## config.mk

```make
export PLATFORM = asap7
export DESIGN_NAME = aes_key_stream_sink
export DESIGN_NICKNAME = d
export VERILOG_FILES = /design/src/rtl/aes_key_stream_sink.sv
export SDC_FILE = /design/constraint.sdc
export NUM_CORES = 2
export LEC_CHECK = 0
export ABC_AREA = 1
export BUFFER_PORTS_ARGS = -buffer_cell BUFx2_ASAP7_75t_R
export CAP_MARGIN = 0
export CORE_MARGIN = 1.2
export CORE_UTILIZATION = 56
export CORNER = TC
export DETAILED_ROUTE_END_ITERATION = 12
export PLACE_DENSITY = 0.83
export SLEW_MARGIN = 20
export SYNTH_ARGS = -nofsm -noshare
export SYNTH_HDL_FRONTEND = slang
export SYNTH_SLANG_ARGS = --single-unit
```

## constraint.sdc

```tcl
# times in ps, capacitances in fF
create_clock -name clk -period 280 [get_ports clk]
set_input_delay 0 -clock clk [delete_from_list [all_inputs] [get_ports clk]]
set_output_delay 0 -clock clk [all_outputs]
set_load 1 [all_outputs]
```

## src/rtl/aes_key_stream_sink.sv

```systemverilog
// ---------------------------------------------------------------------------
// aes_key_stream_sink
//
// Receiving end of the round-key stream from the compact AES key generator.
// One burst of NUM_KEYS keys (one per cycle) is captured into a register
// file. The stored schedule can then be replayed forward or in reverse over
// a valid/ready port. It can also be read at random through a combinational
// select port, so several round stages can share one key schedule.
//
// Ports
//   clk          : clock, all logic on the rising edge
//   rstn         : asynchronous active-low reset
//   key_valid_in : key strobe, high for NUM_KEYS consecutive cycles per burst
//   key_in       : key for the current strobe cycle (slot 0..NUM_KEYS-1)
//   flush        : synchronous clear of buffer state, flags and replay
//   keys_ready   : a complete burst is stored
//   err_short    : sticky, a burst ended before NUM_KEYS keys
//   err_overrun  : sticky, key_valid_in was seen during replay
//   rd_start     : replay request, accepted only in FULL
//   rd_reverse   : replay direction, sampled with an accepted rd_start
//   rd_valid     : replay word valid
//   rd_ready     : consumer accepts the replay word
//   rd_key       : replay key, mem[rd_idx]
//   rd_idx       : slot of rd_key
//   rd_last      : high with the final replay word
//   sel_idx      : random-access slot select
//   sel_key      : mem[sel_idx], or 0 when sel_idx >= NUM_KEYS
//   dbg_state    : current FSM state (EMPTY=0, FILL=1, FULL=2, REPLAY=3)
//
// Handshake: a replay word transfers on a rising edge where rd_valid and
// rd_ready are both 1. While rd_valid=1 and rd_ready=0, rd_key, rd_idx and
// rd_last hold steady, with no timeout. rd_valid is never withdrawn before
// the transfer completes, except by flush or reset.
// ---------------------------------------------------------------------------
module aes_key_stream_sink #(
    parameter int NUM_KEYS = 10,
    parameter int KEY_W    = 128,
    parameter int IDX_W    = 4
) (
    input  logic             clk,
    input  logic             rstn,
    input  logic             key_valid_in,
    input  logic [KEY_W-1:0] key_in,
    input  logic             flush,
    output logic             keys_ready,
    output logic             err_short,
    output logic             err_overrun,
    input  logic             rd_start,
    input  logic             rd_reverse,
    output logic             rd_valid,
    input  logic             rd_ready,
    output logic [KEY_W-1:0] rd_key,
    output logic [IDX_W-1:0] rd_idx,
    output logic             rd_last,
    input  logic [IDX_W-1:0] sel_idx,
    output logic [KEY_W-1:0] sel_key,
    output logic [1:0]       dbg_state
);

    typedef enum logic [1:0] {
        ST_EMPTY  = 2'd0,
        ST_FILL   = 2'd1,
        ST_FULL   = 2'd2,
        ST_REPLAY = 2'd3
    } state_e;

    localparam logic [IDX_W-1:0] LAST_IDX = IDX_W'(NUM_KEYS - 1);

    state_e           state_q;
    logic [IDX_W-1:0] wr_ptr_q;
    logic [IDX_W-1:0] rd_ptr_q;
    logic [IDX_W-1:0] rd_ptr_d;
    logic             rd_rev_q;
    logic             keys_ready_q;
    logic             err_short_q;
    logic             err_overrun_q;
    logic             rd_valid_q;
    logic             rd_last_q;

    logic [KEY_W-1:0] mem_q [NUM_KEYS];

    // Write port. A strobe in EMPTY or FULL starts a new burst at slot 0.
    // In FILL the strobe continues at wr_ptr. A strobe in REPLAY, or in a
    // flush cycle, never writes.
    logic             wr_en;
    logic [IDX_W-1:0] wr_addr;

    always_comb begin
        wr_en   = 1'b0;
        wr_addr = '0;
        if (!flush && key_valid_in) begin
            case (state_q)
                ST_EMPTY, ST_FULL: begin
                    wr_en   = 1'b1;
                    wr_addr = '0;
                end
                ST_FILL: begin
                    wr_en   = 1'b1;
                    wr_addr = wr_ptr_q;
                end
                default: begin
                    wr_en   = 1'b0;
                    wr_addr = '0;
                end
            endcase
        end
    end

    // The key memory has no reset, so its contents survive rstn and flush.
    always_ff @(posedge clk) begin
        if (wr_en) begin
            mem_q[wr_addr] <= key_in;
        end
    end

    // Next replay slot after a transfer. Replay never wraps.
    always_comb begin
        rd_ptr_d = rd_rev_q ? (rd_ptr_q - IDX_W'(1)) : (rd_ptr_q + IDX_W'(1));
    end

    always_ff @(posedge clk or negedge rstn) begin
        if (!rstn) begin
            state_q       <= ST_EMPTY;
            wr_ptr_q      <= '0;
            rd_ptr_q      <= '0;
            rd_rev_q      <= 1'b0;
            keys_ready_q  <= 1'b0;
            err_short_q   <= 1'b0;
            err_overrun_q <= 1'b0;
            rd_valid_q    <= 1'b0;
            rd_last_q     <= 1'b0;
        end else if (flush) begin
            state_q       <= ST_EMPTY;
            wr_ptr_q      <= '0;
            rd_ptr_q      <= '0;
            keys_ready_q  <= 1'b0;
            err_short_q   <= 1'b0;
            err_overrun_q <= 1'b0;
            rd_valid_q    <= 1'b0;
            rd_last_q     <= 1'b0;
        end else begin
            case (state_q)
                ST_EMPTY, ST_FILL, ST_FULL: begin
                    if (wr_en) begin
                        // The write to the last slot completes the burst.
                        // keys_ready is registered, so it shows one cycle
                        // after that final key.
                        if (wr_addr == LAST_IDX) begin
                            state_q      <= ST_FULL;
                            wr_ptr_q     <= '0;
                            keys_ready_q <= 1'b1;
                        end else begin
                            state_q      <= ST_FILL;
                            wr_ptr_q     <= wr_addr + IDX_W'(1);
                            keys_ready_q <= 1'b0;
                        end
                    end else if (state_q == ST_FILL) begin
                        // The strobe dropped before the burst was complete.
                        state_q     <= ST_EMPTY;
                        wr_ptr_q    <= '0;
                        err_short_q <= 1'b1;
                    end else if (state_q == ST_FULL && rd_start) begin
                        state_q    <= ST_REPLAY;
                        rd_rev_q   <= rd_reverse;
                        rd_ptr_q   <= rd_reverse ? LAST_IDX : '0;
                        rd_valid_q <= 1'b1;
                        // With a single slot, the first word is also the last.
                        rd_last_q  <= (LAST_IDX == '0);
                    end
                end
                ST_REPLAY: begin
                    if (key_valid_in) begin
                        err_overrun_q <= 1'b1;
                    end
                    if (rd_ready) begin
                        if (rd_last_q) begin
                            state_q    <= ST_FULL;
                            rd_valid_q <= 1'b0;
                            rd_last_q  <= 1'b0;
                        end else begin
                            rd_ptr_q  <= rd_ptr_d;
                            rd_last_q <= rd_rev_q ? (rd_ptr_d == '0)
                                                  : (rd_ptr_d == LAST_IDX);
                        end
                    end
                end
                default: begin
                    state_q <= ST_EMPTY;
                end
            endcase
        end
    end

    assign keys_ready  = keys_ready_q;
    assign err_short   = err_short_q;
    assign err_overrun = err_overrun_q;
    assign rd_valid    = rd_valid_q;
    assign rd_last     = rd_last_q;
    assign rd_idx      = rd_ptr_q;
    assign rd_key      = mem_q[rd_ptr_q];
    assign sel_key     = (sel_idx <= LAST_IDX) ? mem_q[sel_idx] : '0;
    assign dbg_state   = state_q;

endmodule

```

==> metrics.txt <==
final worst path period need 391 ps; clock power share between 30% and 40%; routed wl M4 5180 µm; core area 0.00199 mm²; largest net degree at the start of global routing 103; outcome finished with violations; DR DRC count 0; routed length on M3 15500 µm; share of cells above drive strength 1 25.5%; Synth top area share between 30% and 40%; delay-heaviest family, CP buffers and inverters; # rows 165; setup TNS -66234 ps; diodes inserted 0; Reg power frac between 30% and 40%; H-tree depth 3; post-DP HPWL roughly 21000 µm; Area growth syn-to-layout 15.0%; Starting Density 56.4%; Bufs and invs on worst path 4; Finished Layout Cells approximately 11k; ranking of synthesized cells by area DFFHQNx1, NAND2x1, OAI21x1; number of I/O port buffers 405; commonest cells after routing, fill and taps aside NAND2x1, AO21x1, DFFHQNx1; Req. time, crit path approximately 280 ps; CP Launch Type register; Pre-antenna DRT Iters 6; ys async rst share 1.23%; sequential fraction of the synthesis area 33.7%; CTS Buf Count 74; grt ovf 0; worst slew pin tran ~280 ps; Internal Power around 12000 µW; Hold Fails Final Rpt 0; Routability Congestion about 0.6; CTS max path bufs 3; Fin Hold WS between 15 and 20 ps; Worst-path clk slew 25 ps; cells after synthesis 9400; Max Clock Skew around 13 ps; FF+latch count, synth about 1.3k; commonest non-fill, non-tap cell in the layout NAND2x1; slowest stage delay, CP 65 ps; drt initial violations 1843; critical path's slowest cell DFFASRHQNx1; wire per inst 2.87 µm; Leakage Power 1.28 µW; final worst path period share 140%; syn avg cell area 0.120 µm²; overall die area 0.00223 mm²; sw frac a little under a third; dpl ws -53.8 ps; io pins 406; Synth Warn # 1; pins over their slew limit 0; max cap viols 0; Vias 91.5k; post-route ant nets 0; RSZ-0062 raised after global routing true; Syn Std Cell Area ~0.0011 mm²; min-delay worst type input port to register; Data arrival, critical path 391 ps; final setup violation count approximately 1.5k; CTS tree built; clock latency on the worst-skew pair 101 ps; Max VDD drop 6830 µV; first-pass GRT wire length around 46000 µm; die width 47.2 µm; die span in y 47.2 µm; CP cell instances BUFx6f > BUFx6f > BUFx10 > AO21x1 > AO21x1 > AND3x1 > OAI21x1 > BUFx2; WL M2 9790 µm; Max-slew headroom 13.7%; Worst Setup End Kind output port; largest area contributor in the netlist DFFHQNx1; Final Worst Setup Slack -111 ps; vias in the first global route 81.8k; Synth cell types 37; Primary FF master, synth DFFHQNx1; switching power 5080 µW; CTS sink count 1296; total track usage 16.3%; CP Max Fanout 42; Placed Instances 9994; Setup CP Type register to output port; failing checks setup timing; Combinational Power Share 29.4%; total power 16700 µW; clock root buffer BUFx16f; f_max 2.56 GHz; total wire length 31400 µm; vias per cell 8.38; nets roughly 11k; power density over the cells 12900 mW/mm²
## worst paths after layout
path                          startpoint       endpoint  slack, ps  depth (start not counted)
setup / recovery               rd_idx[0]     rd_key[66]       -111                          8
setup reg to reg            dbg_state[0]  mem_q[3][123]        -68                         11
hold reg to reg            mem_q[5][104]  mem_q[5][104]         54                          1
max in group asynchronous           rstn      rd_idx[1]        227                          8
min in group asynchronous           rstn       rd_rev_q         21                          8
hold / removal                key_in[16]   mem_q[7][16]         17                          7
## state kept, by name, summed over array words and instances (netlist names)
| register | count |
|---|---|
| rd_last | 1 |
| err_short | 1 |
| rd_idx | 4 |
| wr_ptr_q | 4 |
| rd_valid | 1 |
| mem_q | 1280 |
| dbg_state | 2 |
| err_overrun | 1 |
| keys_ready | 1 |
| rd_rev_q | 1 |
## per-stage QoR
stage	util [%]	cell area (µm²)
2_1_floorplan	-	1130
3_3_place_gp	58.9	1170
3_5_place_dp	58.9	1170
4_1_cts	64.5	1290
5_1_grt	64.8	1290
6_report	64.8	1290
## synth_stat cells (all sizes together) (52+ instances only)
library cell and n:
AOI211 52, AND3 182, AO21 1360, NAND2 2112, NOR2 125, AOI22 95
OAI21 1263, BUF 799, AOI21 500, INV 786, DFFHQN 1280, OA21 717
OR3 56
## worst register-to-register path, stage delays in order, from the launching register on
cell and delay, ps:
DFFASRHQNx1 74, INVx3 15, NAND2x2 14, NOR2x2 17
NAND2x2 20, NAND2x1 19, INVx2 23, NAND2x2 25
BUFx6f 31, BUFx24 32, NAND2x1 51, OAI21x1 15
## metal layers
layer | global-route usage (%) | vias up | part of all wire [%]
M2 | 37.8 | 49300 | 31
M3 | 34.1 | 8173 | 49
M5 | 3.08 | 8 | 2.8
M7 | 0.00248 | - | 0
M6 | 0.00277 | 0 | 0.0032
M4 | 3.94 | 817 | 17
M1 | - | 33200 | -
## area by class of cell
class / instances / area [µm²]
clock inverter: 10 / 1.33
timing repair buffer: 1764 / 176
inverter: 786 / 35.2
timing repair inverter: 1 / 0.117
fill: 9064 / 701
tap: 413 / 12.0
multi-input combinational: 6518 / 647
clock buffer: 126 / 41.4
tie: 16 / 0.700
sequential: 1296 / 379
## cell families (layout without fill, tap and decap cells)
logic type               after synthesis  count (layout)  synth area share, %
AO/OA/AOI/OAI                       4026            4026                 37.9
XOR/XNOR                               7               7               0.0998
adder cells (fa/ha/maj)                1               1               0.0117
buffers and inverters               1585            2687                 8.83
flip-flops                          1296            1296                 33.7
other                                  1              16              0.00389
AND/OR/NAND/NOR                     2484            2484                 19.4
## timing repair
action,CTS,global route
hold buffers,722,0
pin swaps,38,44
setup buffers,22,14
hold endpoints to repair,1312,0
endpoints found under the setup margin,1542,1550
cloned,26,16
resized for setup,203,86
## power groups by stage
stage / sequential (µW) / combinational [µW] / clock (µW)
after floorplan: 6600 / 3440 / 0
after global placement: 6620 / 4340 / 0
after detailed placement: 6630 / 4390 / 0
after CTS: 6460 / 4790 / 5330
after global routing: 6460 / 5090 / 5490
final: 6440 / 4910 / 5350
(Power assumes the default switching activity.)
